<file path="config.mk">
export PLATFORM = ihp-sg13g2
export DESIGN_NAME = prio_enc_seq
export DESIGN_NICKNAME = d
export VERILOG_FILES = /design/src/rtl/prio_enc_pkg.sv /design/src/rtl/rr_prio_enc.sv /design/src/rtl/prio_enc_seq.sv
export SDC_FILE = /design/constraint.sdc
export NUM_CORES = 1
export LEC_CHECK = 0
export ABC_AREA = 1
export BUFFER_PORTS_ARGS = -buffer_cell sg13g2_buf_2
export CORE_AREA = 17 17 80 83
export CTS_BUF_LIST = sg13g2_buf_8
export DETAILED_ROUTE_END_ITERATION = 12
export DIE_AREA = 0 0 97 100
export PLACE_DENSITY = 0.88
export SLEW_MARGIN = 40
export SYNTH_ARGS = -nofsm -noshare
export SYNTH_HDL_FRONTEND = slang
export SYNTH_HIERARCHICAL = 1
export SYNTH_SLANG_ARGS = --single-unit
</file>
<file path="constraint.sdc">
create_clock -name clk_i -period 2.8 [get_ports clk_i]
set_input_delay 0 -clock clk_i [delete_from_list [all_inputs] [get_ports clk_i]]
set_output_delay 0 -clock clk_i [all_outputs]
set_load 0.01 [all_outputs]
</file>
<file path="src/rtl/prio_enc_pkg.sv">
// Shared types and helpers for the sequential priority serializer.
package prio_enc_pkg;

  typedef enum logic {
    IDLE  = 1'b0,
    DRAIN = 1'b1
  } state_t;

  // Widest request vector the popcount helper handles; callers zero-extend.
  localparam int POP_MAX_W = 64;

  function automatic int unsigned popcount(input logic [POP_MAX_W-1:0] v);
    int unsigned c;
    c = 0;
    for (int i = 0; i < POP_MAX_W; i++) begin
      c = c + {31'b0, v[i]};
    end
    return c;
  endfunction

endpackage

</file>
<file path="src/rtl/rr_prio_enc.sv">
// Combinational priority encoder with a rotating start pointer.
// Finds the first set bit at or above start_i, wrapping modulo N.
module rr_prio_enc #(
  parameter  int N     = 8,
  localparam int IDX_W = $clog2(N)
) (
  input  logic [N-1:0]     mask_i,
  input  logic [IDX_W-1:0] start_i,
  output logic [IDX_W-1:0] idx_o,
  output logic             valid_o
);

  logic [N-1:0]     rot;
  logic [IDX_W-1:0] off;
  logic [IDX_W:0]   sum;

  // Doubled vector shifted by the start pointer puts the wrapped search in bit order.
  assign rot = N'({mask_i, mask_i} >> start_i);

  always_comb begin
    off = '0;
    for (int i = N - 1; i >= 0; i--) begin
      if (rot[i]) begin
        off = IDX_W'(i);
      end
    end
  end

  always_comb begin
    sum = {1'b0, start_i} + {1'b0, off};
    if (sum >= (IDX_W + 1)'(N)) begin
      sum = sum - (IDX_W + 1)'(N);
    end
  end

  assign idx_o   = sum[IDX_W-1:0];
  assign valid_o = |mask_i;

endmodule

</file>
<file path="src/rtl/prio_enc_seq.sv">
// Sequential priority serializer: captures a request vector and emits each set index
// one per handshake. Define PRIO_ENC_SEQ_RR_EN for a persistent round-robin start pointer.
module prio_enc_seq
  import prio_enc_pkg::*;
#(
  parameter  int N     = 8,
  localparam int IDX_W = $clog2(N),
  localparam int CNT_W = $clog2(N + 1)
) (
  input  logic             clk_i,
  input  logic             rst_n_i,
  input  logic             flush_i,
  input  logic [N-1:0]     lines_i,
  input  logic             load_valid_i,
  output logic             load_ready_o,
  output logic [IDX_W-1:0] enc_o,
  output logic             valid_o,
  input  logic             ready_i,
  output logic             last_o,
  output logic [CNT_W-1:0] cnt_o
);

  state_t           state_q, state_next;
  logic [N-1:0]     mask_q, mask_next;
  logic [IDX_W-1:0] start_ptr;
  logic [IDX_W-1:0] enc_idx;
  logic             enc_found;
  logic [CNT_W-1:0] pend_cnt;
  logic             in_drain;
  logic             hs;
  logic             load_acc;

  assign in_drain = (state_q == DRAIN);
  assign pend_cnt = CNT_W'(popcount(POP_MAX_W'(mask_q)));

  rr_prio_enc #(.N(N)) u_enc (
    .mask_i  (mask_q),
    .start_i (start_ptr),
    .idx_o   (enc_idx),
    .valid_o (enc_found)
  );

  assign valid_o      = in_drain;
  assign enc_o        = (in_drain && enc_found) ? enc_idx : '0;
  assign last_o       = in_drain && (pend_cnt == CNT_W'(1));
  assign cnt_o        = in_drain ? pend_cnt : '0;
  assign hs           = valid_o && ready_i;
  // Accepting on the final handshake gives zero-bubble back-to-back vectors.
  assign load_ready_o = !in_drain || (hs && last_o);
  assign load_acc     = load_valid_i && load_ready_o;

  always_comb begin
    state_next = state_q;
    mask_next  = mask_q;
    if (flush_i) begin
      state_next = IDLE;
      mask_next  = '0;
    end else begin
      if (hs) begin
        mask_next = mask_q & ~(N'(1) << enc_idx);
        if (last_o) begin
          state_next = IDLE;
        end
      end
      if (load_acc) begin
        if (|lines_i) begin
          mask_next  = lines_i;
          state_next = DRAIN;
        end else begin
          state_next = IDLE;
        end
      end
    end
  end

  always_ff @(posedge clk_i or negedge rst_n_i) begin
    if (!rst_n_i) begin
      state_q <= IDLE;
      mask_q  <= '0;
    end else begin
      state_q <= state_next;
      mask_q  <= mask_next;
    end
  end

`ifdef PRIO_ENC_SEQ_RR_EN
  logic [IDX_W-1:0] ptr_q, ptr_next;

  // Pointer survives loads and flushes; only a discarded (flushed) handshake leaves it alone.
  always_comb begin
    ptr_next = ptr_q;
    if (hs && !flush_i) begin
      ptr_next = (enc_idx == IDX_W'(N - 1)) ? '0 : enc_idx + IDX_W'(1);
    end
  end

  always_ff @(posedge clk_i or negedge rst_n_i) begin
    if (!rst_n_i) begin
      ptr_q <= '0;
    end else begin
      ptr_q <= ptr_next;
    end
  end

  assign start_ptr = ptr_q;
`else
  assign start_ptr = '0;
`endif

endmodule

</file>
==> results.sh, run 1 <==
export IMPL_power_density_nw_per_um2=177
export IMPL_num_antenna_cells=0
export IMPL_ir_drop_mv=2.86
export IMPL_drive_above_1_share=0.257
export IMPL_synth_cell_types=28
export IMPL_cp_end_kind="register"
export IMPL_rsz0062_at_grt="false"
export IMPL_reg2reg_slack_ns=0.64
export IMPL_ys_dominant_reg_cell="dfrbpq_1"
export IMPL_finalMaxSlewViolations=0
export IMPL_wl_metal4_um=141
export IMPL_fmax_mhz=463
export IMPL_drt_first_iter_violations=84
export IMPL_cts_sinks=9
export IMPL_critPathLaunchType="register"
export IMPL_cpPeakStageDelay_ns=0.25
export IMPL_detail_route_antenna_nets=0
export IMPL_avgSynthCellArea_um2=10.8
export IMPL_dr_wl_metal3_mm=2.00
export IMPL_status="complete, no violations"
export IMPL_numCtsBuffers=3
export IMPL_ys_ff_latch=9
export IMPL_metal2_length_mm=2.34
export IMPL_grt_max_degree=11
export IMPL_cts_max_level=1
export IMPL_chipWidth_um=97
export IMPL_dieArea_um2=9700
export IMPL_cp_top_family="simple AND/OR/NAND/NOR gates"
export IMPL_period_minus_slack_ns=2.16
export IMPL_place_area_um2=2550
export IMPL_num_rows=16
export IMPL_switchingPower_w=0.000143
export IMPL_hpwlAfterDp_mm=3.73
export IMPL_worstPathArrival_ns=2.15
export IMPL_syn_to_final_growth_pct=9.21
export IMPL_antenna_found_initial=0
export IMPL_viasPerCell=5.72
export IMPL_worst_setup_path_type="reg2reg"
export IMPL_cts_setup_buffers=0
export IMPL_intPower_w=0.000327
export IMPL_via_count=1446
export IMPL_place_ws_ns=0.698
export IMPL_path_clk_slew_ns=0.02
export IMPL_path_cells="inv_4 -> nand2_2 -> nand3_1 -> nand3_1 -> nand3_1 -> and2_1 -> xnor2_1 -> xor2_1 -> nand2_1 -> nor2_1 -> nand4_1 -> nand2_2 -> nand3_1 -> buf_1 -> nand2_2 -> a21oi_2"
export IMPL_switching_share=0.304
export IMPL_yosysWarnings=4
export IMPL_clock_latency_ns=0.12
export IMPL_hold_violations=0
export IMPL_routedWlPerCell_um=17.7
export IMPL_drv_fanout=0
export IMPL_grt_pass1_vias=1381
export IMPL_placed_cells=248
export IMPL_netlist_area_um2=2420
export IMPL_hold_class="in2async"
export IMPL_cts_tree="done"
export IMPL_synth_cells=224
export IMPL_period_share=0.771
export IMPL_start_util=0.642
export IMPL_route_detailed_drc=0
export IMPL_tap_cells=0
export IMPL_fin_ws_ns=0.642
export IMPL_clockRootBuffer="buf_8"
export IMPL_final_common_cell="nand2_1"
export IMPL_firstDrtPassIters=4
export IMPL_tightest_slew_ns=0.222
export IMPL_worst_path_most_repeated_cell="nand3_1"
export IMPL_cpMaxStageDelayCell="dfrbpq_1"
export IMPL_pin_count=23
export IMPL_worst_path_buf_inv=2
export IMPL_grt_pass1_wl_mm=7.47
export IMPL_grt_overflow=0
export IMPL_hold_ws_ns=0.0393
export IMPL_grt_usage=0.0685
export IMPL_io_buffers=22
export IMPL_die_y_um=100
export IMPL_p_comb_frac=0.345
export IMPL_fin_area_um2=2650
export IMPL_final_cells=253
export IMPL_pwr_share_clk=0.242
export IMPL_globalplace_congestion=0.534
export IMPL_cts_buffer_depth=2
export IMPL_critical_path_max_fanout=8
export IMPL_cap_violations=0
export IMPL_final_cell_mix="nand2_1 (59), nand3_1 (39), buf_2 (22), nand2_2 (21), inv_1 (21)"
export IMPL_drt_total_wl_mm=4.48
export IMPL_nNetsFinal=267
export IMPL_cp_required_ns=2.80
export IMPL_leakagePower_nw=79.6
export IMPL_skew_ns=0.00135
export IMPL_relSlewSlack=0.912
export IMPL_finalSetupViolations=0
export IMPL_yosysSeqAreaShare=0.182
export IMPL_core_area_um2=3770
export IMPL_pwr_share_seq=0.413
export IMPL_tns_ns=0
-- timing repair --
action                    CTS  global route
hold endpoints to repair    1             0
gates resized for setup     0             0
hold buffers                1             0
-- cell families (layout without fill, tap and decap cells) --
family / count (synthesis) / after routing / share of synthesized area
AOI/OAI and AO/OA: 24 / 24 / 0.116
other: 1 / 5 / 0.00299
DFF: 9 / 9 / 0.182
and+or+nand+nor: 152 / 152 / 0.545
xor gates and xnor gates: 6 / 6 / 0.0359
buffers and inverters: 32 / 57 / 0.118
-- layer usage --
metal,GRT usage,vias up,share of wire
Metal5,0,-,0
Metal4,0,0,0.031
Metal3,0.109,32,0.45
Metal2,0.175,629,0.52
Metal1,-,785,-
-- Yosys cell counts, types with 2 or more instances --
| master | count | area share |
|---|---|---|
| nand2_1 | 59 | 0.18 |
| nand3_1 | 39 | 0.15 |
| nand2_2 | 21 | 0.094 |
| inv_1 | 20 | 0.045 |
| a21oi_1 | 12 | 0.045 |
| a21oi_2 | 11 | 0.066 |
| dfrbpq_1 | 9 | 0.18 |
| nor2_1 | 9 | 0.027 |
| xnor2_1 | 5 | 0.030 |
| buf_4 | 4 | 0.024 |
| nor3_1 | 4 | 0.015 |
| nor4_1 | 4 | 0.018 |
| and2_1 | 3 | 0.011 |
| inv_2 | 3 | 0.0090 |
| nand2b_1 | 3 | 0.011 |
| and3_1 | 2 | 0.010 |
| inv_4 | 2 | 0.0090 |
| nand4_1 | 2 | 0.0090 |
| nor2_2 | 2 | 0.0090 |
| nor2b_1 | 2 | 0.0075 |
-- registers in the layout, indices dropped and copies added (netlist names) --
name / count
mask_q: 8
valid_o: 1
-- per-stage QoR --
step                       util  power, W
final                     0.701  0.000469
after global routing      0.701  0.000497
after CTS                 0.701  0.000467
after detailed placement  0.677  0.000351
after global placement    0.677  0.000349
after floorplan               -  0.000322
-- worst paths after layout --
kind / from / end / depth (start not counted)
hold / removal: rst_n_i / mask_q[6]$_DFF_PN0_ / 1
max in group asynchronous: rst_n_i / valid_o$_DFFE_PN0P_ / 2
min in group clk_i: lines_i[2] / mask_q[2]$_DFF_PN0_ / 3
setup / recovery: mask_q[1]$_DFF_PN0_ / mask_q[2]$_DFF_PN0_ / 16
hold reg to reg: mask_q[1]$_DFF_PN0_ / mask_q[1]$_DFF_PN0_ / 4
setup reg to reg: mask_q[1]$_DFF_PN0_ / mask_q[2]$_DFF_PN0_ / 16
-- layout make-up --
class / count / area, µm²
multi-input cells: 182 / 1690
fillers: 220 / 1130
flip-flops and latches: 9 / 441
repair buffers: 28 / 252
inverters: 25 / 152
clock buffers: 3 / 70.8
tie cells: 5 / 36.3
clock inverters: 1 / 5.44
-- power groups by stage --
stage | combinational, W | clock, W | sequential (W)
finish | 0.000162 | 0.000114 | 0.000194
global route | 0.000181 | 0.000121 | 0.000195
CTS | 0.000158 | 0.000115 | 0.000194
detailed placement | 0.000156 | 0 | 0.000195
global placement | 0.000154 | 0 | 0.000195
floorplan | 0.000129 | 0 | 0.000193
Power figures use the tool's default switching activity.
==> run 2, diff against run 1 <==
Settings changed: ABC_AREA 1 to 0, CORE_AREA 17 17 80 83 to default, CORE_MARGIN from default to 17, CORE_UTILIZATION from default to 57, DIE_AREA 0 0 97 100 to default, PLACE_DENSITY 0.88 to 0.82.
Clock period 2.8 ns to 1.9 ns, I/O delays scaled along.
==> run 2 against run 1 <==
Compared with the run above: global-route usage is 0.67 points higher; first-iteration DRC count is 89% higher; critical path type unchanged; critical path depth down 4; utilization shrank 5.1 points.
==> results.sh, run 2 <==
export IMPL_yosysWarnings=4
export IMPL_skew_ns=0.000275
export IMPL_chipWidth_um=114
export IMPL_worstPathArrival_ns=1.84
export IMPL_viasPerCell=6.58
export IMPL_core_area_um2=5990
export IMPL_rr_worst_depth=12
export IMPL_ir_drop_mv=4.22
export IMPL_antenna_found_initial=0
export IMPL_via_count=2225
export IMPL_fmax_mhz=543
export IMPL_max_flop_register="mask_q"
export IMPL_drt_first_iter_violations=159
export IMPL_synth_cells=281
export IMPL_num_rows=20
export IMPL_grt_pass1_vias=2068
export IMPL_leakagePower_nw=149
export IMPL_status="complete, no violations"
export IMPL_cts_max_level=1
export IMPL_pin_count=23
export IMPL_hpwlAfterDp_mm=5.78
export IMPL_relSlewSlack=0.896
export IMPL_cts_tree="done"
export IMPL_grt_usage=0.0753
export IMPL_hold_class="in2reg"
export IMPL_final_cell_mix="buf_1 (38), nor2_1 (37), buf_2 (25), o21ai_1 (24), nand3_1 (20)"
export IMPL_route_detailed_drc=0
export IMPL_synth_most_common_cell="nor2_1"
export IMPL_clockRootBuffer="buf_8"
export IMPL_final_common_cell="buf_1"
export IMPL_period_share=0.969
export IMPL_critical_path_max_fanout=8
export IMPL_hold_ws_ns=0.0199
export IMPL_tightest_slew_ns=0.261
export IMPL_dieArea_um2=12900
export IMPL_drive_above_1_share=0.175
export IMPL_whs_path_depth=2
export IMPL_netlist_area_um2=3610
export IMPL_place_area_um2=3690
export IMPL_syn_to_final_growth_pct=7.89
export IMPL_final_cells=338
export IMPL_num_antenna_cells=0
export IMPL_hold_violations=0
export IMPL_drv_fanout=0
export IMPL_finalSetupViolations=0
export IMPL_cts_buffer_depth=2
export IMPL_nNetsFinal=352
export IMPL_io_buffers=22
export IMPL_path_clk_slew_ns=0.02
export IMPL_yosysSeqAreaShare=0.122
export IMPL_synth_top_area_frac=0.122
export IMPL_ys_dominant_reg_cell="dfrbpq_1"
export IMPL_firstDrtPassIters=4
export IMPL_yosysTopAreaCell="dfrbpq_1"
export IMPL_ys_ff_latch=9
export IMPL_grt_pass1_wl_mm=11.6
export IMPL_grt_overflow=0
export IMPL_grt_max_degree=17
export IMPL_synth_cell_types=38
export IMPL_drt_total_wl_mm=7.17
export IMPL_yosys_top_cells_area="dfrbpq_1 (12%), nor2_1 (7.4%), mux4_1 (6.3%)"
export IMPL_finalMaxSlewViolations=0
export IMPL_fin_area_um2=3900
export IMPL_largest_register_ffs=8
export IMPL_cts_sinks=9
export IMPL_cp_required_ns=1.90
export IMPL_detail_route_antenna_nets=0
export IMPL_clock_latency_ns=0.12
export IMPL_routedWlPerCell_um=21.2
export IMPL_yosys_top_cells_count="nor2_1 (37), o21ai_1 (24), nand3_1 (20), nor2b_1 (17), inv_1 (15)"
export IMPL_tap_cells=0
export IMPL_globalplace_congestion=0.518
export IMPL_p_total_w=0.00149
export IMPL_avgSynthCellArea_um2=12.8
export IMPL_placed_cells=321
export IMPL_die_y_um=114
export IMPL_worst_setup_path_type="reg2reg"
export IMPL_cp_end_kind="register"
export IMPL_cap_violations=0
export IMPL_fin_util=0.651
export IMPL_start_util=0.603
export IMPL_power_density_nw_per_um2=384
export IMPL_period_minus_slack_ns=1.84
export IMPL_critPathLaunchType="register"
export IMPL_numCtsBuffers=3
## run 2: layer usage
metal   global-route usage  up-vias  share of wire  wire length [µm]
Metal1                   -     1123              -                 -
Metal2               0.200     1017           0.52              3720
Metal3               0.112       85           0.42              3050
Metal4                   0        0          0.056               402
Metal5                   0        -              0                 0
## run 2: path summary, 6_finish.rpt
check / from / endpoint / slack (ns)
min reg2reg: mask_q[3]$_DFF_PN0_ / mask_q[3]$_DFF_PN0_ / 0.36
min in group asynchronous: rst_n_i / valid_o$_DFFE_PN0P_ / 0.04
min: flush_i / valid_o$_DFFE_PN0P_ / 0.02
max: mask_q[0]$_DFF_PN0_ / mask_q[7]$_DFF_PN0_ / 0.06
max reg2reg: mask_q[0]$_DFF_PN0_ / mask_q[7]$_DFF_PN0_ / 0.06
max in group asynchronous: rst_n_i / mask_q[1]$_DFF_PN0_ / 1.58
## run 2: logic make-up after synthesis
family | after synthesis | share of synthesized area
AND/OR/NAND/NOR | 150 | 0.394
AO/OA/AOI/OAI | 57 | 0.162
buffers and inverters | 31 | 0.129
multiplexers | 21 | 0.143
XOR/XNOR | 12 | 0.0482
flip-flops | 9 | 0.122
other | 1 | 0.00201
## run 2: report_power, final
part / switching [W] / total [W] / internal [W]
Combinational: 0.000550 / 0.00100 / 0.000451
Clock: 0.0000492 / 0.000167 / 0.000118
Sequential: 0.0000255 / 0.000327 / 0.000301
Total: 0.000625 / 0.00149 / 0.000869
## run 2: area by class of cell
cell class / instances / area (µm²)
clock buffers: 3 / 70.8
clock inverters: 1 / 5.44
fillers: 326 / 2090
inverters: 15 / 81.6
multi-input cells: 240 / 2710
flip-flops and latches: 9 / 446
tie cells: 5 / 36.3
repair buffers: 65 / 541
## run 2: per-stage QoR
| step | setup TNS (ns) | worst slack, ns |
|---|---|---|
| 2_1_floorplan | 0 | 0.136 |
| 3_3_place_gp | 0 | 0.0785 |
| 3_5_place_dp | 0 | 0.0452 |
| 4_1_cts | 0 | 0.0373 |
| 5_1_grt | -0.324 | -0.0691 |
| 6_report | 0 | 0.0583 |
## run 2: critical path: stages, from the launching register on
cell,delay [ns]
dfrbpq_2,0.22
mux2_2,0.18
mux2_1,0.17
nor4_2,0.14
a22oi_1,0.12
nor3_1,0.17
nor4_2,0.08
xnor2_1,0.16
nand3_1,0.13
buf_4,0.11
o21ai_1,0.10
or2_1,0.10
o21ai_1,0.05
## run 2: timing repair
item | 4_1_cts | 5_1_grt
endpoints found under the setup margin | 0 | 10
setup buffers | 0 | 13
resized for setup | 0 | 9
hold buffers | 0 | 0
==> run 3, diff against run 2 <==
Settings changed: PLACE_DENSITY 0.82 to 0.86, RECOVER_POWER from default to 25.
==> run 3 against run 2 <==
Compared with the run above: non-clock buffer count up 4; critical path depth up 1; combinational power up 8%; final cell count up 1.2%; sequential power about the same; largest power group unchanged.
==> results.sh, run 3 (synthesized netlist as in run 2, its figures left out) <==
export IMPL_firstDrtPassIters=4
export IMPL_pin_count=23
export IMPL_tns_ns=0
export IMPL_fill_cells=336
export IMPL_pwr_share_clk=0.110
export IMPL_drt_total_wl_mm=7.52
export IMPL_dieArea_um2=12900
export IMPL_largest_register_ffs=8
export IMPL_clock_latency_ns=0.12
export IMPL_num_rows=20
export IMPL_skew_ns=0.000129
export IMPL_cts_max_level=1
export IMPL_via_count=2230
export IMPL_ir_drop_mv=5.37
export IMPL_cp_required_ns=1.90
export IMPL_numCtsBuffers=3
export IMPL_max_flop_register="mask_q"
export IMPL_path_cells="mux2_2 -> mux2_2 -> or4_1 -> a22oi_1 -> nor2_2 -> nor4_2 -> xnor2_1 -> buf_1 -> nor3_2 -> buf_2 -> nand2b_1 -> nand3_1 -> o21ai_1"
export IMPL_path_clk_slew_ns=0.03
export IMPL_fin_area_um2=3950
export IMPL_worst_setup_path_type="reg2reg"
export IMPL_intPower_w=0.000921
export IMPL_clockRootBuffer="buf_8"
export IMPL_regArea_um2=446
export IMPL_cp_end_kind="register"
export IMPL_place_area_um2=3720
export IMPL_finalSetupViolations=0
export IMPL_nNetsFinal=356
export IMPL_cpMaxStageDelayCell="dfrbpq_2"
export IMPL_grt_overflow=0
export IMPL_fin_ws_ns=0.0898
export IMPL_drv_fanout=0
export IMPL_place_ws_ns=0.0694
export IMPL_routedWlPerCell_um=22.0
export IMPL_hpwlAfterDp_mm=5.90
export IMPL_die_y_um=114
export IMPL_drt_first_iter_violations=112
export IMPL_num_antenna_cells=0
export IMPL_detail_route_antenna_nets=0
export IMPL_final_common_cell="buf_1"
export IMPL_syn_to_final_growth_pct=9.40
export IMPL_antenna_found_initial=0
export IMPL_power_density_nw_per_um2=398
export IMPL_cts_buffer_depth=2
export IMPL_hold_class="in2reg"
export IMPL_start_util=0.603
export IMPL_period_minus_slack_ns=1.81
export IMPL_rsz0062_at_grt="true"
export IMPL_status="complete, no violations"
export IMPL_cap_violations=0
export IMPL_io_buffers=22
export IMPL_viasPerCell=6.52
export IMPL_grt_pass1_vias=2066
export IMPL_worst_path_buf_inv=2
export IMPL_period_share=0.953
export IMPL_critPathLaunchType="register"
export IMPL_critical_path_max_fanout=4
export IMPL_hold_violations=0
export IMPL_worst_path_most_repeated_cell="mux2_2"
export IMPL_leakagePower_nw=146
export IMPL_relSlewSlack=0.877
export IMPL_grt_pass1_wl_mm=12.1
export IMPL_chipWidth_um=114
export IMPL_switchingPower_w=0.000652
export IMPL_tap_cells=0
export IMPL_finalMaxSlewViolations=0
export IMPL_p_comb_frac=0.684
export IMPL_core_area_um2=5990
export IMPL_route_detailed_drc=0
export IMPL_cts_tree="done"
export IMPL_cpPeakStageDelay_ns=0.18
export IMPL_tightest_slew_ns=0.309
export IMPL_grt_max_degree=17
export IMPL_switching_share=0.415
export IMPL_cp_top_family="simple AND/OR/NAND/NOR gates"
export IMPL_hold_ws_ns=0.0888
export IMPL_drive_above_1_share=0.178
export IMPL_globalplace_congestion=0.507
export IMPL_pwr_share_seq=0.206
export IMPL_cts_sinks=9
export IMPL_fmax_mhz=552
export IMPL_grt_usage=0.0789
export IMPL_multiInputGateArea_um2=2720
export IMPL_final_cell_mix="buf_1 (41), nor2_1 (36), buf_2 (25), o21ai_1 (24), nand3_1 (20)"
export IMPL_worstPathArrival_ns=1.81
[run 3: layer usage]
layer / vias to the layer above / routed length, µm / GRT usage
Metal1: 1135 / - / -
Metal2: 1003 / 3910 / 0.210
Metal3: 92 / 3150 / 0.116
Metal4: 0 / 456 / 0.00112
Metal5: - / 0 / 0
[run 3: power groups by stage]
stage / Sequential (W) / Clock (W) / Combinational, W
finish: 0.000324 / 0.000173 / 0.00108
global route: 0.000327 / 0.000183 / 0.00117
CTS: 0.000321 / 0.000174 / 0.000990
detailed placement: 0.000323 / 0 / 0.000983
global placement: 0.000321 / 0 / 0.000962
floorplan: 0.000337 / 0 / 0.000779
[run 3: final timing paths]
check / startpoint / endpoint / slack [ns] / depth (start not counted)
min reg2reg: mask_q[3]$_DFF_PN0_ / mask_q[3]$_DFF_PN0_ / 0.37 / 2
min: load_valid_i / valid_o$_DFFE_PN0P_ / 0.09 / 3
max reg2reg: mask_q[6]$_DFF_PN0_ / mask_q[2]$_DFF_PN0_ / 0.09 / 13
max: mask_q[6]$_DFF_PN0_ / mask_q[2]$_DFF_PN0_ / 0.09 / 13
max in group asynchronous: rst_n_i / mask_q[4]$_DFF_PN0_ / 1.54 / 2
min in group asynchronous: rst_n_i / mask_q[3]$_DFF_PN0_ / 0.12 / 1
[run 3: tightest hold or removal path: stages]
cell and delay [ns]:
buf_2 0.06, nand2_1 0.06, a21oi_1 0.06
[run 3: per-stage QoR]
stage | total power, W | std cells | utilization
2_1_floorplan | 0.00112 | 285 | -
3_3_place_gp | 0.00128 | 323 | 0.622
3_5_place_dp | 0.00131 | 323 | 0.622
4_1_cts | 0.00148 | 328 | 0.637
5_1_grt | 0.00168 | 342 | 0.660
6_report | 0.00157 | 342 | 0.660
[run 3: cell type report]
| class | count | share of cell area |
|---|---|---|
| flip-flops and latches | 9 | 0.113 |
| tie cells | 5 | 0.00919 |
| repair buffers | 69 | 0.149 |
| multi-input cells | 240 | 0.689 |
| clock buffers | 3 | 0.0179 |
| inverters | 15 | 0.0207 |
| clock inverters | 1 | 0.00138 |
[run 3: repair_timing]
item | 4_1_cts | 5_1_grt
gates resized for setup | 0 | 10
hold endpoints to repair | 1 | 0
hold buffers | 1 | 0
setup buffers | 0 | 14
endpoints found under the setup margin | 0 | 8
